**config.mk**
```make
export PLATFORM = asap7
export DESIGN_NAME = fir_tap_loader_flat
export DESIGN_NICKNAME = d
export VERILOG_FILES = /design/src/rtl/fir_tap_loader_if.sv /design/src/rtl/fir_tap_loader.sv /design/src/flat_wrapper.sv
export SDC_FILE = /design/constraint.sdc
export NUM_CORES = 1
export LEC_CHECK = 0
export BUFFER_PORTS_ARGS = -buffer_cell BUFx4_ASAP7_75t_R
export CORE_MARGIN = 2
export CORE_UTILIZATION = 56
export CORNER = WC
export CTS_CLUSTER_SIZE = 16
export DETAILED_ROUTE_END_ITERATION = 7
export GPL_TIMING_DRIVEN = 0
export HOLD_SLACK_MARGIN = 6.0
export PLACE_DENSITY_LB_ADDON = 0.08
export REMOVE_ABC_BUFFERS = 1
export SLEW_MARGIN = 25
export SYNTH_ARGS = -nofsm -noshare
export SYNTH_HDL_FRONTEND = slang
export SYNTH_SLANG_ARGS = --single-unit
```
**constraint.sdc**
```tcl
# times in ps, capacitances in fF
create_clock -name clk -period 402 [get_ports clk]
set_input_delay 100.5 -clock clk [delete_from_list [all_inputs] [get_ports clk]]
set_output_delay 100.5 -clock clk [all_outputs]
set_load 2 [all_outputs]
```
**src/rtl/fir_tap_loader_if.sv**
```systemverilog
// Host config/command port and FIR tap stream of the tap loader.
// master = loader side, slave = host/FIR side.
interface fir_tap_loader_if #(
    parameter int G_ADDR_W = 4,
    parameter int G_DATA_W = 16
);
    logic [G_ADDR_W-1:0] cfg_wr_addr;
    logic [G_DATA_W-1:0] cfg_wr_data;
    logic                cfg_wr_valid;
    logic                cfg_wr_ready;
    logic                load_start;
    logic                busy;
    logic                load_done;
    logic                load_err;
    logic [G_DATA_W-1:0] tap_dout;
    logic                tap_dout_valid;
    logic                tap_dout_ready;
    logic                fir_done;

    modport master (
        input  cfg_wr_addr, cfg_wr_data, cfg_wr_valid, load_start, tap_dout_ready, fir_done,
        output cfg_wr_ready, busy, load_done, load_err, tap_dout, tap_dout_valid
    );

    modport slave (
        output cfg_wr_addr, cfg_wr_data, cfg_wr_valid, load_start, tap_dout_ready, fir_done,
        input  cfg_wr_ready, busy, load_done, load_err, tap_dout, tap_dout_valid
    );
endinterface

```
**src/rtl/fir_tap_loader.sv**
```systemverilog
// Coefficient table + streamer: on load_start pushes all taps to the FIR, first tap valid 3 edges
// after load_start; read pipeline stalls behind a 1-entry skid so tap_dout_ready only gates registers.
module fir_tap_loader #(
    parameter int G_NUM_TAPS_LOG2 = 4,
    parameter int G_TAP_WIDTH     = 16,
    parameter int G_REVERSE       = 0,
    parameter int G_DONE_TIMEOUT  = 255
) (
    input  logic          clk,
    input  logic          reset,
    input  logic          enable,
    fir_tap_loader_if.master bus
);
    localparam int AW = G_NUM_TAPS_LOG2;
    localparam int DW = G_TAP_WIDTH;
    localparam int CW = (G_DONE_TIMEOUT > 0) ? $clog2(G_DONE_TIMEOUT + 1) : 1;
    localparam logic [AW-1:0] IDX_FIRST = (G_REVERSE != 0) ? '1 : '0;
    localparam logic [AW-1:0] IDX_LAST  = (G_REVERSE != 0) ? '0 : '1;
    localparam logic [CW-1:0] TO_LAST   = CW'((G_DONE_TIMEOUT > 0) ? G_DONE_TIMEOUT - 1 : 0);

    typedef enum logic [1:0] {S_IDLE, S_FETCH, S_STREAM, S_WAIT} state_t;

    state_t          state_q, state_d;
    logic            load_done_q, load_done_d, load_err_q, load_err_d;
    logic [DW-1:0]   mem_q [2**AW];
    logic [AW-1:0]   idx_q, rd_addr_q, hs_cnt_q;
    logic            iss_end_q, rd_vld_q, dat_vld_q, out_vld_q, sk_vld_q;
    logic [DW-1:0]   dat_q, out_q, sk_q;
    logic [CW-1:0]   to_cnt_q;
    logic            wr_fire, adv, in_vld, hs, last_hs;

    assign wr_fire = bus.cfg_wr_valid && bus.cfg_wr_ready;
    assign adv     = !sk_vld_q;
    assign in_vld  = adv && dat_vld_q;
    assign hs      = out_vld_q && bus.tap_dout_ready;
    assign last_hs = hs && (hs_cnt_q == '1);

    always_comb begin
        state_d     = state_q;
        load_done_d = 1'b0;
        load_err_d  = 1'b0;
        if (!enable) begin
            state_d = S_IDLE;
        end else begin
            case (state_q)
                S_IDLE:   if (bus.load_start) state_d = S_FETCH;
                S_FETCH:  state_d = S_STREAM;
                S_STREAM: begin
                    if (last_hs) begin
                        if (G_DONE_TIMEOUT == 0) begin
                            state_d     = S_IDLE;
                            load_done_d = 1'b1;
                        end else begin
                            state_d = S_WAIT;
                        end
                    end
                end
                S_WAIT: begin
                    if (bus.fir_done) begin
                        state_d     = S_IDLE;
                        load_done_d = 1'b1;
                    end else if (to_cnt_q == TO_LAST) begin
                        state_d    = S_IDLE;
                        load_err_d = 1'b1;
                    end
                end
                default:  state_d = S_IDLE;
            endcase
        end
    end

    always_ff @(posedge clk or posedge reset) begin
        if (reset) begin
            state_q     <= S_IDLE;
            load_done_q <= 1'b0;
            load_err_q  <= 1'b0;
            to_cnt_q    <= '0;
        end else begin
            state_q     <= state_d;
            load_done_q <= load_done_d;
            load_err_q  <= load_err_d;
            to_cnt_q    <= (state_q == S_WAIT && state_d == S_WAIT) ? to_cnt_q + 1'b1 : '0;
        end
    end

    // Table is deliberately not reset; it is a BRAM and survives reset/enable.
    always_ff @(posedge clk) begin
        if (wr_fire) mem_q[bus.cfg_wr_addr] <= bus.cfg_wr_data;
        if (adv)     dat_q <= mem_q[rd_addr_q];
    end

    always_ff @(posedge clk or posedge reset) begin
        if (reset) begin
            idx_q     <= '0;
            rd_addr_q <= '0;
            hs_cnt_q  <= '0;
            iss_end_q <= 1'b0;
            rd_vld_q  <= 1'b0;
            dat_vld_q <= 1'b0;
            out_vld_q <= 1'b0;
            sk_vld_q  <= 1'b0;
            out_q     <= '0;
            sk_q      <= '0;
        end else if (state_d == S_FETCH) begin
            idx_q     <= IDX_FIRST;
            hs_cnt_q  <= '0;
            iss_end_q <= 1'b0;
            rd_vld_q  <= 1'b0;
            dat_vld_q <= 1'b0;
            out_vld_q <= 1'b0;
            sk_vld_q  <= 1'b0;
            out_q     <= '0;
        end else if (state_d != S_STREAM) begin
            rd_vld_q  <= 1'b0;
            dat_vld_q <= 1'b0;
            out_vld_q <= 1'b0;
            sk_vld_q  <= 1'b0;
            out_q     <= '0;
        end else begin
            // Whole read pipeline advances only while the skid is empty.
            if (adv) begin
                rd_vld_q  <= !iss_end_q;
                rd_addr_q <= idx_q;
                dat_vld_q <= rd_vld_q;
                if (!iss_end_q) begin
                    if (idx_q == IDX_LAST) iss_end_q <= 1'b1;
                    else if (G_REVERSE != 0) idx_q <= idx_q - 1'b1;
                    else idx_q <= idx_q + 1'b1;
                end
            end
            if (!out_vld_q || hs) begin
                if (sk_vld_q) begin
                    out_q     <= sk_q;
                    out_vld_q <= 1'b1;
                    sk_vld_q  <= 1'b0;
                end else if (in_vld) begin
                    out_q     <= dat_q;
                    out_vld_q <= 1'b1;
                end else begin
                    out_vld_q <= 1'b0;
                end
            end else if (in_vld) begin
                sk_q     <= dat_q;
                sk_vld_q <= 1'b1;
            end
            if (hs) hs_cnt_q <= hs_cnt_q + 1'b1;
        end
    end

    assign bus.cfg_wr_ready   = (state_q == S_IDLE) && enable;
    assign bus.busy           = (state_q != S_IDLE);
    assign bus.load_done      = load_done_q;
    assign bus.load_err       = load_err_q;
    assign bus.tap_dout       = out_q;
    assign bus.tap_dout_valid = out_vld_q;
endmodule

```
**src/flat_wrapper.sv**
```systemverilog
// flat-port wrapper written by rule: the top's interface ports become plain ports
module fir_tap_loader_flat 
#(
    parameter int G_NUM_TAPS_LOG2 = 4,
    parameter int G_TAP_WIDTH     = 16,
    parameter int G_REVERSE       = 0,
    parameter int G_DONE_TIMEOUT  = 255
)
  (clk, reset, enable, bus_cfg_wr_addr, bus_cfg_wr_data, bus_cfg_wr_valid, bus_load_start, bus_tap_dout_ready, bus_fir_done, bus_cfg_wr_ready, bus_busy, bus_load_done, bus_load_err, bus_tap_dout, bus_tap_dout_valid);
  fir_tap_loader_if #(.G_ADDR_W(4), .G_DATA_W(16)) bus_i ();
  input  logic clk;
  input  logic reset;
  input  logic enable;
  input wire logic [$bits(bus_i.cfg_wr_addr)-1:0] bus_cfg_wr_addr;
  input wire logic [$bits(bus_i.cfg_wr_data)-1:0] bus_cfg_wr_data;
  input wire logic [$bits(bus_i.cfg_wr_valid)-1:0] bus_cfg_wr_valid;
  input wire logic [$bits(bus_i.load_start)-1:0] bus_load_start;
  input wire logic [$bits(bus_i.tap_dout_ready)-1:0] bus_tap_dout_ready;
  input wire logic [$bits(bus_i.fir_done)-1:0] bus_fir_done;
  output wire logic [$bits(bus_i.cfg_wr_ready)-1:0] bus_cfg_wr_ready;
  output wire logic [$bits(bus_i.busy)-1:0] bus_busy;
  output wire logic [$bits(bus_i.load_done)-1:0] bus_load_done;
  output wire logic [$bits(bus_i.load_err)-1:0] bus_load_err;
  output wire logic [$bits(bus_i.tap_dout)-1:0] bus_tap_dout;
  output wire logic [$bits(bus_i.tap_dout_valid)-1:0] bus_tap_dout_valid;
  assign bus_i.cfg_wr_addr = bus_cfg_wr_addr;
  assign bus_i.cfg_wr_data = bus_cfg_wr_data;
  assign bus_i.cfg_wr_valid = bus_cfg_wr_valid;
  assign bus_i.load_start = bus_load_start;
  assign bus_i.tap_dout_ready = bus_tap_dout_ready;
  assign bus_i.fir_done = bus_fir_done;
  assign bus_cfg_wr_ready = bus_i.cfg_wr_ready;
  assign bus_busy = bus_i.busy;
  assign bus_load_done = bus_i.load_done;
  assign bus_load_err = bus_i.load_err;
  assign bus_tap_dout = bus_i.tap_dout;
  assign bus_tap_dout_valid = bus_i.tap_dout_valid;
  fir_tap_loader #(.G_NUM_TAPS_LOG2(G_NUM_TAPS_LOG2), .G_TAP_WIDTH(G_TAP_WIDTH), .G_REVERSE(G_REVERSE), .G_DONE_TIMEOUT(G_DONE_TIMEOUT)) u_core (.clk(clk), .reset(reset), .enable(enable), .bus(bus_i));
endmodule
```
==> results.md, run 1 <==
- Status: finished with violations
- Failing checks: setup timing
- Final Cycle Share: 139%
- Clk buf depth: 3
- Mapped Avg Cell Area: approximately 0.13 µm²
- Ant diodes: 0
- Final instance area: 307 µm²
- Reg-to-reg slack, setup: -156 ps
- Vias in the first global route: around 15000
- Layout cell share with drive strength beyond 1: 42.8%
- Max-Cap Viols: 0
- Crit. End Element: flip-flop
- Count of different cell masters after synthesis: 34
- Worst-path clk slew: 23 ps
- Final nets: between 2000 and 2500
- Arrival time worst endpoint: slightly below 700 ps
- Drt wl/cell: 2.90 µm
- H-Tree Depth: 2
- Leading post-synthesis cells by cell area: DFFHQNx1 (35%), AO21x1 (11%), DFFASRHQNx1 (10%)
- First-pass GRT wire length: 8750 µm
- Setup Skew: 19.8 ps
- CP delay by family, top: buffers and inverters
- Vias per cell: about 7.8
- Via count: 18000
- Dominant cell type by area after synthesis: DFFHQNx1
- Setup violators final: 329
- Total Die Area: 584 µm²
- IO Pins: between 40 and 50
- Critical path buffer and inverter count: 9
- PnR worst setup slack: -156 ps
- Post-layout util: 76.4%
- Wl on M2: between 2000 and 2500 µm
- Core area: 401 µm²
- DRC viols: 0
- Max Clock Freq: 1790 MHz
- Post-Route WL: 6680 µm
- WP data required: around 540 ps
- CTS buffer count: 42
- Number of port buffers: 47
- GRT overflow: 0
- RR Endpoint: u_core.dat_q[12]
- GRT Util Overall: 12.0%
- WS Path Type: reg2reg
- Logic pwr share: 40.1%
- Hold Path Depth: 2
- Row count: 74
- Crit Reg-Reg Startpoint: u_core.rd_addr_q[1]
- Placed cells: 2009
- RSZ-0062 raised after global routing: yes
- Post-place instance area: 244 µm²
- Drt pass-1 iters: 4
- Detail Placement HPWL: 3340 µm
- Power per cell area: 10200 nW/µm²
- Worst rel slew slack: 67.1%
- Height of the die: between 20 and 25 µm
- Pin count of the biggest net entering global routing: 29
- Min-Delay Startpoint: bus_cfg_wr_data[5]
- CP peak stage delay: 106 ps
- Syn-to-layout area delta: 34.7%
- Final GP Congestion: 0.540
- Syn Std Cell Area: 228 µm²
- Register area share after synthesis: 45.0%
- CP dominant cell by count: BUFx12f
- Initial Utilization: between 50% and 60%
- Routed Antenna Nets: 0
- Max Slew Vio Count: 0
- Commonest non-fill, non-tap cell in the layout: AO21x1
- Worst-path cell chain: BUFx6f, BUFx12f, BUFx12f, BUFx12f, BUFx12f, BUFx12f, BUFx12f, BUFx12f, BUFx12f, OA211x2, OR3x1, AO21x1, OA211x2
- Worst slew pin tran: 105 ps
- DRT iter0 DRCs: 395
- Clock power share: about a fifth
- FF+latch count, synth: 333
- Fill count: 1658
- Clock sink total: 333
- Cell count of the worst reg-to-reg path: 13
- Worst path slowest cell: DFFASRHQNx1
- Crit-path max FO: 6
- Die X: 24.2 µm
- Worst VDD drop: 3.56 mV
- Fin. Hold Viols: 0
- Switching share of power: between 20% and 30%
- Clock Latency Late Sink: about 160 ps
- Yosys warnings: 1
- CTS tree: done
- P_sw: 0.935 mW
- Commonest cells after routing, fill and taps aside: AO21x1 (293), DFFHQNx1 (272), INVx1 (165)
- Internal: 2.19 mW
- Post-Synthesis Cells: 1770
- Setup crit start kind: flip-flop
- Tightest Hold Check Type: in2reg
- Hold Path End: u_core.mem_q[8][5]
- Leak Pwr: 4570 nW
- Root Driver: BUFx4
- Synth top area share: 34.8%
- M3 WL: 3290 µm
- Wire length on M4: between 900 and 1000 µm
- Sequential share of power: 38.9%
- Tot Pwr: 3.13 mW
- Setup TNS: -23706 ps
- Min cycle time layout: 558 ps
- Fin cells: 2304
[power by group through the flow]
stage          logic [mW]  clock network, mW  registers [mW]
2_1_floorplan       0.666                  0            1.22
3_3_place_gp        0.730                  0            1.24
3_5_place_dp        0.965                  0            1.20
4_1_cts              1.14              0.653            1.18
5_1_grt              1.29              0.682            1.23
6_report             1.25              0.657            1.22
[stage by stage]
step	hold WS, ps	worst slack, ps
after floorplan	73.2	-1339
after global placement	73.6	-1682
after detailed placement	74.7	-304
after CTS	7.68	-140
after global routing	5.95	-159
final	17.4	-156
[per-layer routing]
layer / part of all wire (%) / GRT usage [%] / vias up
M1: - / - / 6496
M2: 32 / 27.4 / 9714
M3: 49 / 24.4 / 1541
M4: 14 / 3.60 / 201
M5: 4.2 / 2.75 / 3
M6: 0.030 / 0 / 0
M7: 0 / 0 / -
[registers in the layout, indices dropped and copies added (netlist names)]
register and count:
u_core.bus.load_done 1, u_core.bus.load_err 1, u_core.bus.tap_dout 16, u_core.bus.tap_dout_valid 1
u_core.dat_q 16, u_core.dat_vld_q 1, u_core.hs_cnt_q 4, u_core.idx_q 4
u_core.iss_end_q 1, u_core.mem_q 256, u_core.rd_addr_q 4, u_core.rd_vld_q 1
u_core.sk_q 16, u_core.sk_vld_q 1, u_core.state_q 2, u_core.to_cnt_q 8
[worst register-to-register path, stage delays in order (launching register included)]
cell         delay [ps]
DFFASRHQNx1         106
BUFx6f               41
BUFx12f              27
BUFx12f              26
BUFx12f              26
BUFx12f              27
BUFx12f              26
BUFx12f              29
BUFx12f              25
BUFx12f              25
OA211x2              47
OR3x1                47
AO21x1               36
OA211x2              54
[layout make-up]
cell class,instances,area (µm²),area share (%)
well taps,148,4.32,1.41
clock buffers,75,10.6,3.47
flip-flops and latches,333,102,33.4
inverters,185,8.53,2.78
tie cells,61,2.67,0.870
repair buffers,386,59.8,19.5
multi-input cells,1116,118,38.6
[synth_stat cells (all sizes together)]
library cell and instances:
TIEHI 1, OA211 145, OA21 60, AO32 1, INV 185, NAND2 172, NOR2 248, XOR2 3
OR3 71, AOI21 20, AO221 1, OR5 4, BUF 154, AO21 293, NOR3 1, AND2 16
AND3 42, OA222 1, OAI21 4, AOI211 1, AND5 2, DFFASRHQN 61, OR4 2, OR2 6
AND4 4, DFFHQN 272
[worst max-delay path by stage]
stage	to	cells after the start	startpoint
floorplan	u_core.dat_q[6]	5	u_core.rd_addr_q[1]
detailed placement	u_core.dat_q[7]	14	u_core.rd_addr_q[1]
CTS	u_core.dat_q[12]	13	u_core.rd_addr_q[1]
global route	u_core.dat_q[7]	13	u_core.rd_addr_q[1]
global placement	u_core.dat_q[6]	5	u_core.rd_addr_q[1]
finish	u_core.dat_q[12]	13	u_core.rd_addr_q[1]
[kinds of logic (layout without fill, tap and decap cells)]
group	Yosys count	after routing	synth area share (%)
and+or+nand+nor	568	587	22.1
DFF	333	333	45.0
xor gates and xnor gates	3	3	0.211
buffers and inverters	339	646	9.79
AOI/OAI and AO/OA	526	526	22.9
other	1	61	0.0192
[repair_timing]
action                                  CTS  global route
endpoints found under the hold margin    18            71
hold buffers                              7             8
gates cloned                             22            10
setup buffers                           130            63
resized for setup                       357           341
pin swaps                                64            30
endpoints found under the setup margin  328           347
(Power assumes the default switching activity.)
==> inputs of run 2 (changes only) <==
- RECOVER_POWER: unset -> 25
==> run 2 against run 1 <==
The run still ends with setup timing unresolved. Hold slack about the same. Sequential cell count unchanged. Critical path depth unchanged. Largest cell class unchanged. Highest routed layer unchanged.
==> results.md, run 2 (synthesized netlist as in run 1, its figures left out) <==
- Leak Pwr: 4570 nW (-0.16%)
- Worst rel slew slack: 40.8% (-26 points)
- Setup Skew: 19.8 ps (unchanged)
- First-pass GRT wire length: 8750 µm (unchanged)
- Vias per cell: 7.79 (unchanged)
- H-Tree Depth: 2 (unchanged)
- Clock Latency Late Sink: 158 ps (about the same)
- Post-place instance area: 244 µm² (unchanged)
- Setup violators final: 329 (unchanged)
- DRC viols: 0 (unchanged)
- Switching share of power: 29.9% (about the same)
- Crit-path max FO: 6 (unchanged)
- Number of port buffers: 47 (unchanged)
- RSZ-0062 raised after global routing: yes
- Commonest cells after routing, fill and taps aside: AO21x1 (293), DFFHQNx1 (272), INVx1 (166)
- P_sw: 0.934 mW (about the same)
- Setup crit start kind: flip-flop
- Area occupied by multi-input gates: 118 µm² (unchanged)
- Worst path slowest cell: DFFASRHQNx1
- Die X: 24.2 µm (unchanged)
- Drt wl/cell: 2.90 µm (unchanged)
- Drt pass-1 iters: 4 (unchanged)
- Fill count: 1657 (-0.060%)
- Max-Cap Viols: 0 (unchanged)
- Ant diodes: 0 (unchanged)
- Commonest non-fill, non-tap cell in the layout: AO21x1
- Syn-to-layout area delta: 34.6% (about the same)
- Biggest register: u_core.mem_q
- Worst hold slack: 17.4 ps (-0.00580 ps)
- CP delay by family, top: buffers and inverters
- Critical path buffer and inverter count: 9 (unchanged)
- Vias in the first global route: 15100 (unchanged)
- Final nets: 2152 (unchanged)
- Worst slew pin tran: 190 ps (+84.3 ps)
- Total Die Area: 584 µm² (unchanged)
- Clock power share: 21.0% (about the same)
- Tightest Hold Check Type: in2reg
- Arrival time worst endpoint: 693 ps (about the same)
- DRT iter0 DRCs: 395 (unchanged)
- Core area: 401 µm² (unchanged)
- Max Clock Freq: 1790 MHz (unchanged)
- CP dominant cell by count: BUFx12f
- Sequential share of power: 38.9% (about the same)
- WP data required: 537 ps (about the same)
- Clk buf depth: 3 (unchanged)
- Failing checks: setup timing
- IO Pins: 48 (unchanged)
- Max Slew Vio Count: 0 (unchanged)
- Via count: 18000 (unchanged)
- Logic pwr share: 40.1% (about the same)
- Row count: 74 (unchanged)
- CTS buffer count: 42 (unchanged)
- CP peak stage delay: 106 ps (about the same)
- Root Driver: BUFx4
- Detail Placement HPWL: 3340 µm (unchanged)
- Worst-path clk slew: 23 ps (about the same)
- Initial Utilization: 56.7% (unchanged)
- CTS tree: done
- Internal: 2.19 mW (about the same)
- Clock sink total: 333 (unchanged)
- Placed cells: 2009 (unchanged)
- GRT overflow: 0 (unchanged)
- Final instance area: 306 µm² (about the same)
- Final Cycle Share: 139% (unchanged)
- WS Path Type: reg2reg
- Height of the die: 24.2 µm (unchanged)
- Setup TNS: -23707 ps (-0.100 ps)
- Routed Antenna Nets: 0 (unchanged)
- Fin cells: 2304 (unchanged)
- Crit. End Element: flip-flop
- Worst VDD drop: 3.55 mV (-0.38%)
- Fin. Hold Viols: 0 (unchanged)
- Power per cell area: 10200 nW/µm² (about the same)
- Worst-path cell chain: BUFx6f, BUFx12f, BUFx12f, BUFx12f, BUFx12f, BUFx12f, BUFx12f, BUFx12f, BUFx12f, OA211x2, OR3x1, AO21x1, OA211x2
- GRT Util Overall: 12.0% (unchanged)
- Status: finished with violations
- Pin count of the biggest net entering global routing: 29 (unchanged)
- Final GP Congestion: 0.540 (unchanged)
- Register area: 102 µm² (unchanged)
- Layout cell share with drive strength beyond 1: 42.7% (-0.046 points)
- PnR worst setup slack: -156 ps (unchanged)
- Min cycle time layout: 558 ps (unchanged)
- Max FFs per register: 256 (unchanged)
- Post-Route WL: 6680 µm (unchanged)
-- run 2: power by group through the flow --
stage                     logic [mW]  clock network (mW)  registers [mW]
after global placement         0.730                   0            1.24
after CTS                       1.14               0.653            1.18
after detailed placement       0.965                   0            1.20
after floorplan                0.666                   0            1.22
final                           1.25               0.657            1.22
after global routing            1.29               0.682            1.23
-- run 2: layout make-up --
cell class / instances / share of cell area [%]
sequential: 333 / 33.4
timing repair buffer: 386 / 19.4
tap: 148 / 1.41
tie: 61 / 0.871
clock buffer: 75 / 3.47
inverter: 185 / 2.77
multi-input combinational: 1116 / 38.6
-- run 2: metal layers --
| layer | GRT usage, % | wire (µm) |
|---|---|---|
| M7 | 0 | 0 |
| M6 | 0 | 2 |
| M5 | 2.75 | 282 |
| M4 | 3.60 | 965 |
| M3 | 24.4 | 3290 |
| M2 | 27.4 | 2140 |
-- run 2: final timing paths --
| check | end | cells past startpoint | slack [ps] | from |
|---|---|---|---|---|
| setup / recovery | u_core.dat_q[12] | 13 | -156 | u_core.rd_addr_q[1] |
| hold / removal | u_core.mem_q[8][5] | 2 | 17 | bus_cfg_wr_data[5] |
| setup reg to reg | u_core.dat_q[12] | 13 | -156 | u_core.rd_addr_q[1] |
| hold reg to reg | u_core.sk_q[14] | 1 | 62 | u_core.dat_q[14] |
| max in group asynchronous | u_core.bus.tap_dout[11] | 6 | 75 | reset |
| min in group asynchronous | u_core.bus.tap_dout[15] | 4 | 62 | reset |
-- run 2: per-stage QoR --
stage	worst slack [ps]	total power [mW]	utilization (%)
finish	-156	3.13	76.3
global route	-159	3.20	76.3
CTS	-140	2.97	70.9
detailed placement	-304	2.16	60.7
global placement	-1682	1.97	56.1
floorplan	-1339	1.89	-
-- run 2: repair_timing --
action,CTS,global route
hold buffers,7,8
endpoints found under the hold margin,18,71
setup endpoints to repair,328,347
gates cloned,22,10
resized for setup,357,341
setup buffers,130,63
pin swaps,64,30
==> inputs of run 3 (changes only) <==
- ABC_AREA: unset -> 1
==> run 3 against run 2 <==
The run still ends with setup timing unresolved. Routed wire length is 6.7% lower. Non-clock buffer count rose by 42. Sequential power hardly changed. Via count is 3.2% lower. Total power decreased by 2.5%. Fmax rose by 15%. Critical path depth fell by 1. Highest routed layer is now M5. Setup slack gained 75 ps. Utilization rose by 3.4 points.
==> results.md, run 3 <==
- Via count: 17400 (-3.2%)
- Leak Pwr: 5480 nW (+20%)
- Routed Antenna Nets: 0 (unchanged)
- GRT Util Overall: 11.4% (-0.57 points)
- Vias in the first global route: 15500 (+2.8%)
- CTS buffer count: 41 (-2.4%)
- Total Die Area: 594 µm² (+1.7%)
- Failing checks: setup timing
- Clock power share: 19.4% (-1.6 points)
- Worst VDD drop: 3.62 mV (+2.1%)
- Max Clock Freq: 2070 MHz (+15%)
- Switching share of power: 33.5% (+3.6 points)
- Drt pass-1 iters: 4 (unchanged)
- RSZ-0062 raised after global routing: yes
- DRT iter0 DRCs: 384 (-2.8%)
- Power per cell area: 9420 nW/µm² (-7.6%)
- Top post-synthesis cells by count: OAI21x1 (331), DFFHQNx1 (272), NAND2x1 (268), AO21x1 (215), BUFx2 (117)
- Final GP Congestion: 0.533 (-1.4%)
- Commonest non-fill, non-tap cell in the layout: OAI21x1
- Logic pwr share: 40.8% (+0.7 points)
- Row count: 74 (unchanged)
- Status: finished with violations
- Setup TNS: -14913 ps (+8794 ps)
- Simple-gate portion of the synthesized area: 15.7% (-6.4 points)
- Mapped Avg Cell Area: 0.138 µm² (+7.1%)
- Cell with the most instances after synthesis: OAI21x1
- Tightest Hold Check Type: in2reg
- WS Path Type: reg2reg
- Clk buf depth: 3 (unchanged)
- Pin count of the biggest net entering global routing: 30 (+3.4%)
- Crit-path max FO: 8 (+2)
- Initial Utilization: 57.3% (+0.55 points)
- PnR worst setup slack: -81.1 ps (+74.8 ps)
- Synth top area share: 34.1% (-0.70 points)
- Worst slew pin tran: 170 ps (-19.5 ps)
- Max FFs per register: 256 (unchanged)
- Commonest cells after routing, fill and taps aside: OAI21x1 (331), DFFHQNx1 (272), NAND2x2 (227)
- Biggest register: u_core.mem_q
- Min cycle time layout: 483 ps (-74.8 ps)
- Post-layout util: 79.7% (+3.4 points)
- Main combinational cell family by area after synthesis: compound AO/OA/AOI/OAI gates
- Setup crit start kind: flip-flop
- P_sw: 1.02 mW (+9.4%)
- Clock Latency Late Sink: 147 ps (-11 ps)
- Layout cell share with drive strength beyond 1: 39.9% (-2.8 points)
- Post-Synthesis Cells: 1687 (-4.7%)
- Dominant cell type by area after synthesis: DFFHQNx1
- Wire length on M4: 639 µm (-34%)
- Worst rel slew slack: 46.8% (+6.1 points)
- Arrival time worst endpoint: 617 ps (-76 ps)
- Worst-path clk slew: 22 ps (about the same)
- Syn Std Cell Area: 232 µm² (+2.0%)
- Top_reg_cell synth: DFFHQNx1
- XOR/XNOR Fraction of Synth Area: 0.207% (-0.0042 points)
- Yosys warnings: 1 (unchanged)
- Clock sink total: 333 (unchanged)
- GRT overflow: 0 (unchanged)
- Wl on M2: 2160 µm (+1.0%)
- Die X: 24.4 µm (+0.85%)
- Internal: 2.02 mW (-7.6%)
- Number of port buffers: 47 (unchanged)
- Register area share after synthesis: 44.1% (-0.90 points)
- WP data required: 536 ps (-2 ps)
- Root Driver: BUFx4
- DRC viols: 0 (unchanged)
- CTS tree: done
- Adder-cell area share of the yosys netlist: 0% (unchanged)
- Detail Placement HPWL: 3460 µm (+3.4%)
- Drt wl/cell: 2.79 µm (-3.6%)
- IO Pins: 48 (unchanged)
- Fin. Hold Viols: 0 (unchanged)
- Final Cycle Share: 120% (-19 points)
- Compound-gate portion of the synthesized area: 32.9% (+10 points)
- Final instance area: 324 µm² (+5.6%)
- FF+latch count, synth: 333 (unchanged)
- Final nets: 2081 (-3.3%)
- M3 WL: 3250 µm (-1.4%)
- Vias per cell: 7.80 (+0.10%)
- Leading post-synthesis cells by cell area: DFFHQNx1 (34%), OAI21x1 (17%), NAND2x1 (10%)
- Syn-to-layout area delta: 39.3%
- Max-Cap Viols: 0 (unchanged)
- Post-Route WL: 6230 µm (-6.7%)
- Setup violators final: 325 (-1.2%)
- Sequential share of power: 39.8% (+0.9 points)
- Core area: 406 µm² (+1.1%)
- Setup Skew: 9.88 ps (-9.95 ps)
- Count of different cell masters after synthesis: 30 (-12%)
- Max Slew Vio Count: 0 (unchanged)
- Ant diodes: 0 (unchanged)
- Post-synthesis async set-or-reset flop share: 18.3% (unchanged)
- Worst hold slack: 28.5 ps (+11.1 ps)
- Crit. End Element: flip-flop
- Height of the die: 24.4 µm (+0.85%)
- H-Tree Depth: 2 (unchanged)
- Post-place instance area: 252 µm² (+3.5%)
- First-pass GRT wire length: 8670 µm (-0.89%)
- Pre-CTS WS: -213 ps (+90.5 ps)
==> run 3: area by class of cell <==
type | instances | area, µm²
inverter | 70 | 3.59
fill | 1566 | 82.2
tap | 148 | 4.32
clock buffer | 66 | 9.00
multi-input combinational | 1115 | 129
timing repair buffer | 428 | 71.4
timing repair inverter | 4 | 0.452
tie | 61 | 2.67
clock inverter | 4 | 0.204
sequential | 333 | 102
==> run 3: power groups by stage <==
stage	logic (mW)	registers (mW)	clock network [mW]
global placement	0.678	1.26	0
detailed placement	0.998	1.23	0
CTS	1.12	1.20	0.588
global route	1.29	1.22	0.621
finish	1.24	1.21	0.592
floorplan	0.702	1.24	0
==> run 3: cell families after synthesis <==
| kind of cell | after synthesis |
|---|---|
| XOR/XNOR | 3 |
| AO/OA/AOI/OAI | 703 |
| buffers and inverters | 238 |
| other | 1 |
| flip-flops | 333 |
| AND/OR/NAND/NOR | 409 |
==> run 3: final timing paths <==
| kind | cells after the start | end | start | slack (ps) |
|---|---|---|---|---|
| max | 12 | u_core.dat_q[15] | u_core.rd_addr_q[0] | -81 |
| min | 3 | u_core.to_cnt_q[0] | enable | 29 |
| max reg2reg | 12 | u_core.dat_q[15] | u_core.rd_addr_q[0] | -81 |
| min reg2reg | 1 | u_core.mem_q[15][4] | u_core.mem_q[15][4] | 74 |
| max in group asynchronous | 6 | u_core.to_cnt_q[4] | reset | 97 |
| min in group asynchronous | 4 | u_core.bus.tap_dout[15] | reset | 62 |
==> run 3: what timing repair did <==
action	in CTS	in global routing
resized for setup	574	313
setup buffers	132	100
endpoints found under the setup margin	340	340
pin swaps	26	44
endpoints found under the hold margin	14	1
gates cloned	12	9
hold buffers	5	1
==> run 3: routing by layer <==
layer | vias up | global-route usage [%] | part of all wire [%]
M7 | - | 0 | 0
M1 | 6317 | - | -
M4 | 143 | 2.35 | 10
M5 | 0 | 1.96 | 3.0
M3 | 1081 | 24.6 | 52
M6 | 0 | 0 | 0
M2 | 9847 | 26.1 | 35
==> run 3: worst max-delay path, cell delays in order, from the launching register on <==
cell and delay, ps:
DFFASRHQNx1 105, BUFx6f 40, BUFx12f 27, BUFx12f 24, BUFx12f 26, INVx11 15
BUFx16f 34, BUFx12f 31, AO21x1 33, AOI21x1 18, OR3x1 54, AOI21x1 30
AOI22x1 24
==> run 3: per-stage QoR <==
step	total power [mW]	instances
floorplan	1.94	1579
global placement	1.93	1774
detailed placement	2.22	1938
CTS	2.91	2142
global route	3.13	2229
finish	3.05	2229
